===== src/rtl/sr04_trigger_ctrl.sv =====
// sr04_trigger_ctrl: HC-SR04 ultrasonic ranger sequencer.
// Fires a trigger pulse, waits for the echo to rise, times the echo-high
// window, then enforces a quiet holdoff before the next measurement.
// Build option: define SR04_AUTO_TRIG_EN to make the block re-trigger by itself
// whenever it is idle (start is then ignored).
// All limits are counted in i_tick periods and must fit in 16 bits (<= 65535).
module sr04_trigger_ctrl #(
  parameter int unsigned TRIG_US      = 10,
  parameter int unsigned ECHO_WAIT_US = 30000,
  parameter int unsigned ECHO_MAX_US  = 38000,
  parameter int unsigned HOLDOFF_US   = 50000
) (
  input  logic clk,
  input  logic rst,
  input  logic i_tick,
  input  logic start,
  input  logic echo,
  input  logic dist_done,
  output logic trig,
  output logic echo_s,
  output logic busy,
  output logic timeout,
  output logic meas_ok
);

  localparam logic [15:0] TRIG_LIM = TRIG_US[15:0];
  localparam logic [15:0] WAIT_LIM = ECHO_WAIT_US[15:0];
  localparam logic [15:0] MAX_LIM  = ECHO_MAX_US[15:0];
  localparam logic [15:0] HOLD_LIM = HOLDOFF_US[15:0];

  typedef enum logic [2:0] {
    S_IDLE,
    S_TRIG,
    S_WAIT_ECHO,
    S_MEASURE,
    S_HOLDOFF
  } state_t;

  state_t      state_q, state_d;
  logic [15:0] cnt_q, cnt_d;
  logic [15:0] cnt_inc;
  logic        echo_meta_q, echo_meta_d;
  logic        echo_sync_q, echo_sync_d;
  logic        armed_q, armed_d;
  logic        trig_q, trig_d;
  logic        busy_q, busy_d;
  logic        timeout_q, timeout_d;
  logic        meas_ok_q, meas_ok_d;
  logic        go;

`ifdef SR04_AUTO_TRIG_EN
  assign go = 1'b1;
`else
  assign go = start;
`endif

  // Next-state, counter and registered-output computation.
  always_comb begin
    state_d     = state_q;
    timeout_d   = 1'b0;
    meas_ok_d   = 1'b0;
    echo_meta_d = echo;
    echo_sync_d = echo_meta_q;

    // Saturating tick counter: value as it will be after this clk's tick.
    cnt_inc = cnt_q;
    if (i_tick && (cnt_q != 16'hFFFF)) begin
      cnt_inc = cnt_q + 16'd1;
    end

    case (state_q)
      S_IDLE: begin
        if (go) begin
          state_d = S_TRIG;
        end
      end
      S_TRIG: begin
        if (i_tick && (cnt_inc >= TRIG_LIM)) begin
          state_d = S_WAIT_ECHO;
        end
      end
      S_WAIT_ECHO: begin
        // A rise only counts once echo_s has been seen low inside this state.
        if (armed_q && echo_sync_q) begin
          state_d = S_MEASURE;
        end else if (cnt_inc >= WAIT_LIM) begin
          timeout_d = 1'b1;
          state_d   = S_HOLDOFF;
        end
      end
      S_MEASURE: begin
        // Normal completion outranks the limit when both land in one clk.
        if (!echo_sync_q || dist_done) begin
          meas_ok_d = 1'b1;
          state_d   = S_HOLDOFF;
        end else if (cnt_inc >= MAX_LIM) begin
          timeout_d = 1'b1;
          state_d   = S_HOLDOFF;
        end
      end
      S_HOLDOFF: begin
        if (cnt_inc >= HOLD_LIM) begin
          state_d = S_IDLE;
        end
      end
      default: begin
        state_d = S_IDLE;
      end
    endcase

    cnt_d   = (state_d != state_q) ? 16'd0 : cnt_inc;
    armed_d = (state_q == S_WAIT_ECHO) && (state_d == S_WAIT_ECHO) &&
              (armed_q || !echo_sync_q);
    trig_d  = (state_d == S_TRIG);
    busy_d  = (state_d != S_IDLE);
  end

  // State, counter, echo synchroniser and output registers.
  always_ff @(posedge clk) begin
    if (rst) begin
      state_q     <= S_IDLE;
      cnt_q       <= 16'd0;
      echo_meta_q <= 1'b0;
      echo_sync_q <= 1'b0;
      armed_q     <= 1'b0;
      trig_q      <= 1'b0;
      busy_q      <= 1'b0;
      timeout_q   <= 1'b0;
      meas_ok_q   <= 1'b0;
    end else begin
      state_q     <= state_d;
      cnt_q       <= cnt_d;
      echo_meta_q <= echo_meta_d;
      echo_sync_q <= echo_sync_d;
      armed_q     <= armed_d;
      trig_q      <= trig_d;
      busy_q      <= busy_d;
      timeout_q   <= timeout_d;
      meas_ok_q   <= meas_ok_d;
    end
  end

  assign trig    = trig_q;
  assign echo_s  = echo_sync_q;
  assign busy    = busy_q;
  assign timeout = timeout_q;
  assign meas_ok = meas_ok_q;

endmodule


===== config.mk =====
export PLATFORM = ihp-sg13g2
export DESIGN_NAME = sr04_trigger_ctrl
export DESIGN_NICKNAME = d
export VERILOG_FILES = /design/src/rtl/sr04_trigger_ctrl.sv
export SDC_FILE = /design/constraint.sdc
export NUM_CORES = 1
export LEC_CHECK = 0
export BUFFER_PORTS_ARGS = -buffer_cell sg13g2_buf_2
export CORE_ASPECT_RATIO = 1.2
export CORE_MARGIN = 17
export CORE_UTILIZATION = 53
export DETAILED_ROUTE_END_ITERATION = 16
export PLACE_DENSITY_LB_ADDON = 0.2
export SETUP_SLACK_MARGIN = 0.5
export SLEW_MARGIN = 40
export SYNTH_ARGS = -nofsm -noshare
export SYNTH_HDL_FRONTEND = slang
export SYNTH_SLANG_ARGS = --single-unit

===== constraint.sdc =====
create_clock -name clk -period 1.93 [get_ports clk]
set_input_delay 0.386 -clock clk [delete_from_list [all_inputs] [get_ports clk]]
set_output_delay 0.386 -clock clk [all_outputs]
set_load 0.03 [all_outputs]

---- After elaboration in Yosys (flattened, before gate mapping) ----
Cells that the tools add are included.
storage, ports and cells
  bits in registers ....................... 26
  input port bits ......................... 6
  output and inout bits ................... 5
  word-level logic and storage cells ...... 50
cells by class
  bitwise gates (word level) .............. 1
  add/sub/neg operators ................... 1
  muxes and demuxes ....................... 15
  magnitude comparators ................... 4
  equality and inequality tests ........... 8
  reduce and logical (&&, ||, !) cells .... 12
operators by type and width
  cell                                                                                    count
  16-bit greater-or-equal comparator (second input constant)                              2
  3-bit 2-to-1 mux                                                                        7
  16-bit by 1-bit adder with 16-bit output (second input constant)                        1
  16-bit by 15-bit greater-or-equal comparator with 1-bit output (second input constant)  1
  16-bit by 4-bit greater-or-equal comparator with 1-bit output (second input constant)   1
  16-bit 2-to-1 mux                                                                       1
  16-bit != test (second input constant)                                                  1
  3-bit one-hot mux with 5 select lines                                                   1
  3-bit by 2-bit == test with 1-bit output (second input constant)                        3
  3-bit by 1-bit == test with 1-bit output (second input constant)                        2
  1-bit logical AND                                                                       5
  1-bit 2-to-1 mux                                                                        5
  2-bit OR reduction                                                                      2
  3-bit == test (second input constant)                                                   1
  3-bit logical NOT                                                                       1
  3-bit != test                                                                           1
  3-bit nonzero test                                                                      1
  1-bit logical OR                                                                        2
  1-bit one-hot mux with 2 select lines                                                   1
  1-bit logical NOT                                                                       1
  1-bit NOT                                                                               1

---- Logic depth before layout (Yosys ltp) ----
Gate-level depths: netlist of run 1.
  depth in word-level cells ............... 10
  mapped depth ............................ 11
  mapped depth without buffers ............ 8

---- Least setup slack after synthesis of run 1 ----
No wires, ideal clock.
  path kind ............................... reg2reg
  from .................................... register cnt_q[2]
  to ...................................... register cnt_q[9]
  setup time .............................. 0.119 ns
  cell stages (with the launch flop) ...... 11
  arrival ................................. 1.681 ns
  path buffers ............................ 2
  clock period less this slack ............ 1.800 ns
  data required time ...................... 1.811 ns
  setup slack ............................. 0.130 ns
  path through ............................ dfrbpq_1 -> nand4_1 -> nor3_2 -> mux2_1 -> nor4_1 -> a22oi_1 -> mux2_2 -> o21ai_1 -> buf_4 -> buf_16 -> nor2_2
between the ends
  longest elaborated chain between the ends .. 9
  elaborated cells between the ends (all ways) .. 18
  those cells by class .................... add/sub: 1; order compare: 4; eq/ne: 2; mux: 8; reduce/logical: 3
RTL lines
  what                                                                              RTL line    source
  start: declaration                                                                40          logic [15:0] cnt_q, cnt_d;
  start signal: assignment                                                          132         cnt_q <= cnt_d;
  branches (longest 2 deep; another with 16-bit by 1-bit adder with 16-bit output)  --
  16-bit 2-to-1 mux (*)                                                             67          if (i_tick && (cnt_q != 16'hFFFF)) begin
  16-bit greater-or-equal comparator (tied with other cells)                        96          end else if (cnt_inc >= MAX_LIM) begin
  3-bit 2-to-1 mux (tied with other cells)                                          96
  3-bit 2-to-1 mux (on tied branches)                                               93, 78, 84
  3-bit one-hot mux with 5 select lines                                             71          case (state_q)
  3-bit != test                                                                     111         cnt_d = (state_d != state_q) ? 16'd0 : cnt_inc;
  2-bit OR reduction (no source line)                                               --
Mark *: on every way between the ends.
A chain may end at the register's enable or synchronous reset.

---- Final worst setup path of run 1 ----
  from .................................... register cnt_q[1]
  to ...................................... register cnt_q[3]
Same word-level chain as after synthesis.

==> run_results.csv, run 1 <==
group,metric,value,unit
global_route,grt_pass1_wl,10.7,mm
logic_synthesis,synth_top_cell_by_area,"dfrbpq_1",
sta,holdWs,0.261,ns
status,run_status,"finished, final reports clean",
drt,metal4WireLength,519,µm
critical_path,timing.reg2reg.setup_slack,0.11,ns
global_route,antenna_found_initial,0,
clocking,cts_max_level,2,
sta,fin_crit,1.82,ns
power,sw_frac_of_total,0.158,
global_route,grt_remaining_overflow,0,
global_route,grt_max_degree,9,
sta,clock_skew,0.0139,ns
global_route,grt_pass1_vias,1777,
drt,routed_wl,6.71,mm
drt,drc_errors,0,
drt,wl_metal2,3.70,mm
logic_synthesis,ys_top_cells_by_area,"dfrbpq_1 (38%), o21ai_1 (5.7%), nor2_1 (4.6%)",
sta,rsz0062_at_grt,"true",
drt,via_per_inst,5.84,
drt,ant_nets,0,
final_layout,diodes,0,
sta,hold_viol,0,
power,seq_power_share,0.716,
floorplan,ios,11,
floorplan,start_util,0.556,
power,clock_power_share,0.218,
sta,setup_viol,0,
worst_hold_path,worst_hold_path.num_cells,1,
clocking,cts_root_buf,"buf_4",
placed_design,hpwl,4.72,mm
floorplan,taps,0,
logic_synthesis,syn_avg_cell_area,14.9,µm²
critical_path,crit_arrival,1.90,ns
critical_path,cp-end-kind,"flop",
floorplan,die_width,106,µm
critical_path,worstSetupStartpointType,"flop",
logic_synthesis,synth_top_area_frac,0.383,
critical_path,critPathMaxFanout,7,
final_layout,drive_above_1_share,0.246,
drt,detail_route.first_pass.iterations,4,
placed_design,portBuffers,10,
critical_path,slowest_stage,"mux2_2",
floorplan,dieArea,12800,µm²
logic_synthesis,yosysSeqAreaShare,0.383,
worst_hold_path,worstHoldStart,"echo_meta_q$_SDFF_PP0_",
final_layout,layout_common_cells,"buf_1 (55), tiehi (26), o21ai_1 (21)",
clocking,cts_buffer_depth,2,
clocking,holdBufCountCts,0,
sta,drv_fanout,0,
sta,timing.fmax,551,MHz
logic_synthesis,mappedNetlistArea,3330,µm²
critical_path,crit_chain,"nand4_1, buf_4, nor4_2, mux2_2, buf_1, or3_1, a221oi_1, mux2_2, o21ai_1, buf_4, buf_8, nor2_2",
critical_path,rr_startpoint,"cnt_q[1]$_SDFF_PP0_",
sta,final.setup.tns,0,ns
critical_path,slowest_delay,0.23,ns
floorplan,die_h,121,µm
clocking,cts_tree,"done",
critical_path,ff2ff_path_depth,12,
logic_synthesis,synth_ff_type,"dfrbpq_1",
clocking,cts_sinks,26,
final_layout,nets,330,
floorplan,core,5990,µm²
drt,wl_metal3,2.49,mm
power,power.internal,867,µW
drt,top_layer,"Metal4",
clocking,clock_latency,0.20,ns
power,power.leakage,0.131,µW
final_layout,fin_area,4210,µm²
global_route,track_usage,0.0745,
logic_synthesis,ys_types,38,
drt,wl_per_cell,20.6,µm
run,max_cap_viol_count,0,
logic_synthesis,ys_warn_count,1,
sta,relSlewSlack,0.917,
clocking,clk_pin_slew,0.05,ns
placed_design,gp_congestion,0.453,
worst_hold_path,min_to,"echo_s$_SDFF_PP0_",
worst_hold_path,min_path_type,"reg2reg",
power,p_per_area,245,nW/µm²
critical_path,crit_type,"reg2reg",
power,irDropWorstVdd,2130,µV
drt,drt_iter0_markers,104,
clocking,numCtsBuffers,5,
sta,slew_viol_final,0,
sta,tightestPinTransition,0.209,ns
logic_synthesis,syn_inst,224,
floorplan,fp-row-count,22,
final_layout,area_growth,26.6,%
drt,vias,1899,
power,switchingPower,163,µW
critical_path,reg2reg_to,"cnt_q[3]$_SDFF_PP0_",
power,p_comb_frac,0.066,
sta,fin_crit_sh,0.941,
final_layout,layout_commonest_cell,"buf_1",
critical_path,critPathRequiredTime,2.01,ns
placed_design,placed_area,3700,µm²
logic_synthesis,synth_seq_cells,26,
## worst max-delay path: cells and delay by family (launching register included)
family                 cells  cell delay [ns]
and+or+nand+nor            4             0.46
buffers and inverters      4             0.43
muxes                      2             0.37
AOI/OAI and AO/OA          2             0.25
DFF                        1             0.21
## cells by family after synthesis
logic type,synth area share
compound gates,0.149
other cells,0.00218
simple gates,0.334
buf+inv,0.0720
xor+xnor,0.0305
mux,0.0294
flops,0.383
## layer usage
metal	vias to the layer above	GRT usage
Metal5	-	0
Metal4	0	0.00226
Metal3	78	0.100
Metal2	825	0.209
Metal1	996	-
## what timing repair did
item                                    4_1_cts  5_1_grt
pin swaps                                    23       22
resized for setup                            26       12
endpoints found under the setup margin       23       23
setup buffers                                19       16
## sequential cells by signal, summed over array words and instances, names as in the netlist
name and count:
armed_q 1, busy 1, cnt_q 16, echo_meta_q 1, echo_s 1, meas_ok 1
state_q 3, timeout 1, trig 1
## worst max-delay path by stage
stage	start	to	slack [ns]
3_3_place_gp	i_tick	cnt_q[9]$_SDFF_PP0_	-0.04
6_report	cnt_q[1]$_SDFF_PP0_	cnt_q[3]$_SDFF_PP0_	0.11
2_1_floorplan	cnt_q[2]$_SDFF_PP0_	cnt_q[15]$_SDFF_PP0_	0.19
4_1_cts	cnt_q[0]$_SDFF_PP0_	cnt_q[3]$_SDFF_PP0_	0.20
5_1_grt	cnt_q[10]$_SDFF_PP0_	cnt_q[2]$_SDFF_PP0_	0.006
3_5_place_dp	i_tick	cnt_q[7]$_SDFF_PP0_	-0.08
## stage by stage
stage / util / setup WS [ns] / std cells / power [µW]
CTS: 0.679 / 0.204 / 309 / 1040
floorplan: - / 0.191 / 249 / 791
global placement: 0.618 / -0.0365 / 282 / 803
detailed placement: 0.618 / -0.0760 / 282 / 803
finish: 0.704 / 0.114 / 325 / 1030
global route: 0.704 / 0.00622 / 325 / 1070
## power by group through the flow
stage | Clock [µW] | Sequential, µW | Combinational, µW
6_report | 225 | 738 | 67.5
3_3_place_gp | 0 | 747 | 55.0
3_5_place_dp | 0 | 748 | 55.9
2_1_floorplan | 0 | 750 | 41.4
5_1_grt | 255 | 737 | 74.7
4_1_cts | 237 | 737 | 64.0
## layout make-up
cell class,count,area [µm²]
Inverter,12,65.3
Sequential cell,26,1300
Timing Repair Buffer,78,670
Multi-Input combinational cell,175,1900
Clock inverter,2,10.9
Fill cell,304,1770
Clock buffer,6,79.8
Tie cell,26,189
## synthesized netlist by cell type (4+ instances only)
cell type,n
a21oi_1,13
a221oi_1,6
a22oi_1,7
and2_1,4
and3_1,4
buf_1,4
dfrbpq_1,26
inv_1,12
mux2_2,4
nand2_1,15
nand2b_1,8
nand3_1,7
nand4_1,6
nor2_1,21
nor2_2,10
nor2b_1,4
nor3_1,7
nor4_1,8
o21ai_1,21
xnor2_1,4
(Power assumes the default switching activity.)
==> run 2: changes to the inputs <==
--- a/config.mk
+++ b/config.mk
@@ -11,6 +11,7 @@
 export CORE_UTILIZATION = 53
 export DETAILED_ROUTE_END_ITERATION = 16
 export PLACE_DENSITY_LB_ADDON = 0.2
+export REMOVE_ABC_BUFFERS = 1
 export SETUP_SLACK_MARGIN = 0.5
 export SLEW_MARGIN = 40
 export SYNTH_ARGS = -nofsm -noshare
==> run 2 against run 1 <==
Effect of this change:
- final cell count down 2.2%
- combinational power increased by 13%
- non-clock buffer count is 6 lower
- die area stayed put
- final area decreased by 0.13%
- routed wire length rose by 1.0%
- first-iteration DRC count rose by 63%
- via count increased by 2.3%
- core utilization decreased by 0.091 points
- critical path type unchanged
- critical endpoint is now timeout$_SDFF_PP0_
==> run_results.csv, run 2 (synthesized netlist as in run 1, its figures left out) <==
group,metric,value,unit
final_layout,nets,324,
worst_hold_path,worst_hold_path.num_cells,1,
final_layout,area_growth,26.4,%
final_layout,seq_area,1290,µm²
placed_design,placed_area,3710,µm²
global_route,grt_max_degree,9,
critical_path,worstSetupStartpointType,"flop",
critical_path,critPathRequiredTime,2.02,ns
worst_hold_path,min_path_type,"reg2reg",
drt,via_per_inst,6.11,
critical_path,cp-end-kind,"flop",
placed_design,gp_congestion,0.436,
floorplan,die_h,121,µm
drt,wl_per_cell,21.3,µm
placed_design,portBuffers,10,
clocking,numCtsBuffers,5,
sta,clock_skew,0.00557,ns
clocking,holdBufCountCts,0,
sta,final.setup.tns,0,ns
drt,drt_iter0_markers,169,
status,run_status,"finished, final reports clean",
run,max_cap_viol_count,0,
global_route,grt_pass1_wl,11.0,mm
power,irDropWorstVdd,2130,µV
floorplan,taps,0,
sta,drv_fanout,0,
final_layout,diodes,0,
drt,detail_route.first_pass.iterations,4,
final_layout,top_register,"cnt_q",
sta,slew_viol_final,0,
critical_path,crit_type,"reg2reg",
global_route,grt_remaining_overflow,0,
final_layout,multi_input_comb_area,1880,µm²
drt,routed_wl,6.78,mm
power,p_per_area,246,nW/µm²
final_layout,fillerInstances,301,
placed_design,dp_slack,-0.0614,ns
floorplan,ios,11,
critical_path,ff2ff_path_depth,15,
floorplan,dieArea,12800,µm²
sta,fin_crit,1.80,ns
critical_path,rr_startpoint,"cnt_q[5]$_SDFF_PP0_",
final_layout,layout_common_cells,"buf_1 (45), tiehi (26), o21ai_1 (21)",
sta,setup_viol,0,
final_layout,largest_register_ffs,16,
drt,ant_nets,0,
drt,vias,1943,
power,power.leakage,0.131,µW
global_route,antenna_found_initial,0,
critical_path,reg2reg_to,"timeout$_SDFF_PP0_",
sta,setup_slack,0.135,ns
global_route,grt_pass1_vias,1840,
clocking,cts_root_buf,"buf_4",
worst_hold_path,worstHoldStart,"echo_meta_q$_SDFF_PP0_",
sta,hold_viol,0,
clocking,cts_sinks,26,
critical_path,critPathMaxFanout,7,
worst_hold_path,min_to,"echo_s$_SDFF_PP0_",
clocking,clk_pin_slew,0.05,ns
clocking,cts_max_level,2,
floorplan,die_width,106,µm
final_layout,instances_no_fill,318,
clocking,cts_tree,"done",
global_route,track_usage,0.0766,
sta,tightestPinTransition,0.220,ns
placed_design,hpwl,4.75,mm
sta,rsz0062_at_grt,"true",
sta,timing.fmax,557,MHz
sta,relSlewSlack,0.912,
final_layout,largest_registers,"cnt_q x16, state_q x3",
clocking,clock_latency,0.20,ns
sta,fin_crit_sh,0.930,
clocking,cts_buffer_depth,2,
final_layout,fin_area,4210,µm²
floorplan,fp-row-count,22,
placed_design,dp_cells,282,
final_layout,layout_commonest_cell,"buf_1",
critical_path,crit_arrival,1.88,ns
final_layout,drive_above_1_share,0.242,
critical_path,timing.reg2reg.setup_slack,0.13,ns
floorplan,start_util,0.556,
drt,drc_errors,0,
floorplan,core,5990,µm²
-- run 2: cell count changes in the layout (fill, tap and decap cells not counted), moves of 2 or more --
cell      previous run  this run
nor3_2               2         4
buf_8                3         5
nor4_1               3         6
buf_1               55        45
nor3_1               6         4
dfrbpq_1            13        17
nor4_2               6         3
dfrbpq_2            13         9
-- run 2: per-layer routing --
layer,GRT usage,wire [µm],up-vias
Metal3,0.0909,2390,105
Metal4,0.00789,621,0
Metal5,0,0,-
Metal2,0.225,3770,856
Metal1,-,-,982
-- run 2: how the worst max path moves through the flow --
stage	cells after the start	to	slack, ns	startpoint
4_1_cts	11	cnt_q[14]$_SDFF_PP0_	0.16	cnt_q[2]$_SDFF_PP0_
5_1_grt	11	cnt_q[9]$_SDFF_PP0_	0.03	cnt_q[5]$_SDFF_PP0_
2_1_floorplan	8	cnt_q[4]$_SDFF_PP0_	-0.29	cnt_q[2]$_SDFF_PP0_
6_report	15	timeout$_SDFF_PP0_	0.13	cnt_q[5]$_SDFF_PP0_
3_5_place_dp	11	cnt_q[4]$_SDFF_PP0_	-0.06	i_tick
3_3_place_gp	12	cnt_q[0]$_SDFF_PP0_	-0.08	i_tick
-- run 2: worst max-delay path, stage by stage (launching register included) --
cell and delay (ns):
dfrbpq_1 0.22, nand3_1 0.09, buf_4 0.11, nor4_2 0.17, mux2_2 0.24, a221oi_1 0.16, buf_1 0.12, buf_1 0.07
buf_1 0.07, buf_2 0.07, buf_1 0.06, buf_1 0.06, nand3b_1 0.07, nand2b_1 0.06, a22oi_1 0.07, nor2_1 0.04
-- run 2: what timing repair did --
action | CTS | global route
pin swaps | 17 | 24
setup endpoints to repair | 23 | 23
gates resized for setup | 20 | 21
setup buffers | 21 | 8
-- run 2: through the flow --
| step | hold slack [ns] | utilization | total power [µW] |
|---|---|---|---|
| floorplan | 0.243 | - | 779 |
| global placement | 0.258 | 0.620 | 807 |
| detailed placement | 0.264 | 0.620 | 808 |
| CTS | 0.286 | 0.673 | 1030 |
| global route | 0.301 | 0.703 | 1070 |
| finish | 0.285 | 0.703 | 1040 |
-- run 2: report_power, final --
group          switching [µW]  internal (µW)
Sequential               3.20            734
Combinational            40.8           35.3
Clock                     124           99.2
-- run 2: area by class of cell --
| cell class | instances | area share |
|---|---|---|
| multi-input combinational | 175 | 0.448 |
| inverter | 12 | 0.0155 |
| tie | 26 | 0.0448 |
| timing repair buffer | 72 | 0.166 |
| clock buffer | 5 | 0.0172 |
| clock inverter | 2 | 0.00259 |
| sequential | 26 | 0.307 |
==> run 3: changes to the inputs <==
--- a/config.mk
+++ b/config.mk
@@ -5,7 +5,7 @@
 export SDC_FILE = /design/constraint.sdc
 export NUM_CORES = 1
 export LEC_CHECK = 0
-export BUFFER_PORTS_ARGS = -buffer_cell sg13g2_buf_2
+export BUFFER_PORTS_ARGS = -buffer_cell sg13g2_buf_1
 export CORE_ASPECT_RATIO = 1.2
 export CORE_MARGIN = 17
 export CORE_UTILIZATION = 53
==> run 3 against run 2 <==
Effect of this change:
- final area is 0.47% lower
- flip-flop and latch count stayed put
- final cell count is 0.94% lower
- sequential share of layout area is 0.19 points higher
- critical path type unchanged
- die area stayed put
- via count is 2.5% lower
- sequential power hardly changed
- clock skew is 0.0025 ns higher
- setup slack better by 0.051 ns
- register-to-register slack better by 0.05 ns
==> run_results.csv, run 3 (synthesized netlist as in run 1, its figures left out) <==
group,metric,value,unit
floorplan,ios,11,
sta,setup_slack,0.186,ns
critical_path,crit_arrival,1.82,ns
drt,ant_nets,0,
global_route,grt_max_degree,9,
final_layout,nets,321,
critical_path,worstSetupStartpointType,"flop",
drt,wl_metal2,3.49,mm
sta,relSlewSlack,0.919,
placed_design,dp_cells,285,
worst_hold_path,min_path_type,"reg2reg",
clocking,cts_sinks,26,
final_layout,instances_no_fill,315,
sta,fin_crit,1.74,ns
global_route,gr-max-usage-layer,"Metal2",
power,clock_power_share,0.214,
placed_design,portBuffers,10,
final_layout,largest_registers,"cnt_q x16, state_q x3",
placed_design,gp_congestion,0.452,
final_layout,diodes,0,
sta,drv_fanout,0,
critical_path,slowest_stage,"nor4_2",
sta,timing.fmax,573,MHz
drt,detail_route.first_pass.iterations,4,
global_route,grt_remaining_overflow,0,
floorplan,fp-row-count,22,
drt,wl_per_cell,20.0,µm
final_layout,largest_register_ffs,16,
global_route,gr-usage-metal4,0.00677,
power,irDropWorstVdd,2960,µV
clocking,numCtsBuffers,5,
critical_path,slowest_delay,0.22,ns
floorplan,core,5990,µm²
critical_path,crit_chain,"nand4_1, buf_4, nor4_2, buf_1, nand3_1, o21ai_1, a21oi_2, a221oi_1, o21ai_1, buf_8, buf_8, nor2_2",
status,run_status,"finished, final reports clean",
global_route,track_usage,0.0715,
global_route,grt_use_metal3,0.0921,
sta,slew_viol_final,0,
power,sw_frac_of_total,0.160,
placed_design,hpwl,4.50,mm
sta,rsz0062_at_grt,"true",
drt,metal4WireLength,455,µm
sta,tightestPinTransition,0.204,ns
drt,drt_iter0_markers,153,
clocking,clk_pin_slew,0.05,ns
clocking,cts_tree,"done",
power,switchingPower,165,µW
final_layout,area_growth,25.8,%
floorplan,start_util,0.556,
drt,routed_wl,6.31,mm
clocking,clock_latency,0.20,ns
floorplan,die_h,121,µm
final_layout,layout_commonest_cell,"buf_1",
power,power.internal,868,µW
sta,clock_skew,0.00804,ns
critical_path,crit_type,"reg2reg",
sta,hold_viol,0,
sta,setup_viol,0,
global_route,antenna_found_initial,0,
clocking,cts_root_buf,"buf_4",
critical_path,critPathMaxFanout,7,
global_route,gr-usage-metal2,0.201,
drt,wl_metal3,2.35,mm
drt,vias,1894,
drt,via_per_inst,6.01,
run,max_cap_viol_count,0,
floorplan,taps,0,
final_layout,drive_above_1_share,0.238,
placed_design,dp_slack,-0.0453,ns
clocking,cts_max_level,2,
critical_path,cp-end-kind,"flop",
global_route,grt_pass1_wl,10.3,mm
drt,drc_errors,0,
floorplan,dieArea,12800,µm²
power,p_comb_frac,0.072,
power,p_per_area,247,nW/µm²
power,seq_power_share,0.714,
floorplan,die_width,106,µm
final_layout,layout_common_cells,"buf_1 (49), tiehi (26), o21ai_1 (21)",
power,power.leakage,0.133,µW
clocking,cts_buffer_depth,2,
global_route,grt_pass1_vias,1790,
sta,fin_crit_sh,0.904,
critical_path,critPathRequiredTime,2.01,ns
final_layout,top_register,"cnt_q",
## run 3: path summary, 6_finish.rpt
path | from | endpoint | slack, ns | cells after the start
worst max-delay path | cnt_q[3]$_SDFF_PP0_ | cnt_q[9]$_SDFF_PP0_ | 0.19 | 12
worst min-delay path | echo_meta_q$_SDFF_PP0_ | echo_s$_SDFF_PP0_ | 0.27 | 1
worst max register to register | cnt_q[3]$_SDFF_PP0_ | cnt_q[9]$_SDFF_PP0_ | 0.19 | 12
worst min register to register | echo_meta_q$_SDFF_PP0_ | echo_s$_SDFF_PP0_ | 0.27 | 1
## run 3: cell type report
cell class / instances / area (µm²)
Clock inverter: 2 / 10.9
Fill cell: 303 / 1800
Multi-Input combinational cell: 175 / 1900
Sequential cell: 26 / 1290
Inverter: 12 / 65.3
Clock buffer: 5 / 72.6
Tie cell: 26 / 189
Timing Repair Buffer: 69 / 655
## run 3: worst max-delay path, delay by kind of cell, from the launching register on
kind	cells	cell delay, ns
buffers and inverters	4	0.46
and+or+nand+nor	4	0.51
DFF	1	0.20
AOI/OAI and AO/OA	4	0.45
## run 3: through the flow
step / area, µm² / utilization / total power (µW) / hold slack, ns / setup TNS (ns)
2_1_floorplan: 3330 / - / 779 / 0.243 / -4.24
3_3_place_gp: 3720 / 0.621 / 805 / 0.253 / -0.600
3_5_place_dp: 3720 / 0.621 / 806 / 0.255 / -0.382
4_1_cts: 4000 / 0.668 / 1030 / 0.277 / 0
5_1_grt: 4190 / 0.699 / 1070 / 0.286 / 0
6_report: 4190 / 0.699 / 1030 / 0.272 / 0
## run 3: layer usage
metal   vias to the layer above  part of all wire
Metal1                      975                 -
Metal4                        3             0.072
Metal5                        -            0.0029
Metal3                       86              0.37
Metal2                      830              0.55
## run 3: power groups by stage
stage / sequential, µW / clock [µW] / combinational [µW]
2_1_floorplan: 751 / 0 / 27.5
3_3_place_gp: 747 / 0 / 57.5
3_5_place_dp: 748 / 0 / 57.6
4_1_cts: 737 / 229 / 67.8
5_1_grt: 737 / 254 / 81.0
6_report: 738 / 221 / 74.4
## run 3: what timing repair did
| action | 4_1_cts | 5_1_grt |
|---|---|---|
| resized for setup | 20 | 29 |
| pin swaps | 22 | 18 |
| setup buffers | 14 | 9 |
| hold buffers | 0 | 0 |
| hold endpoints to repair | 0 | 0 |
| setup endpoints to repair | 23 | 23 |
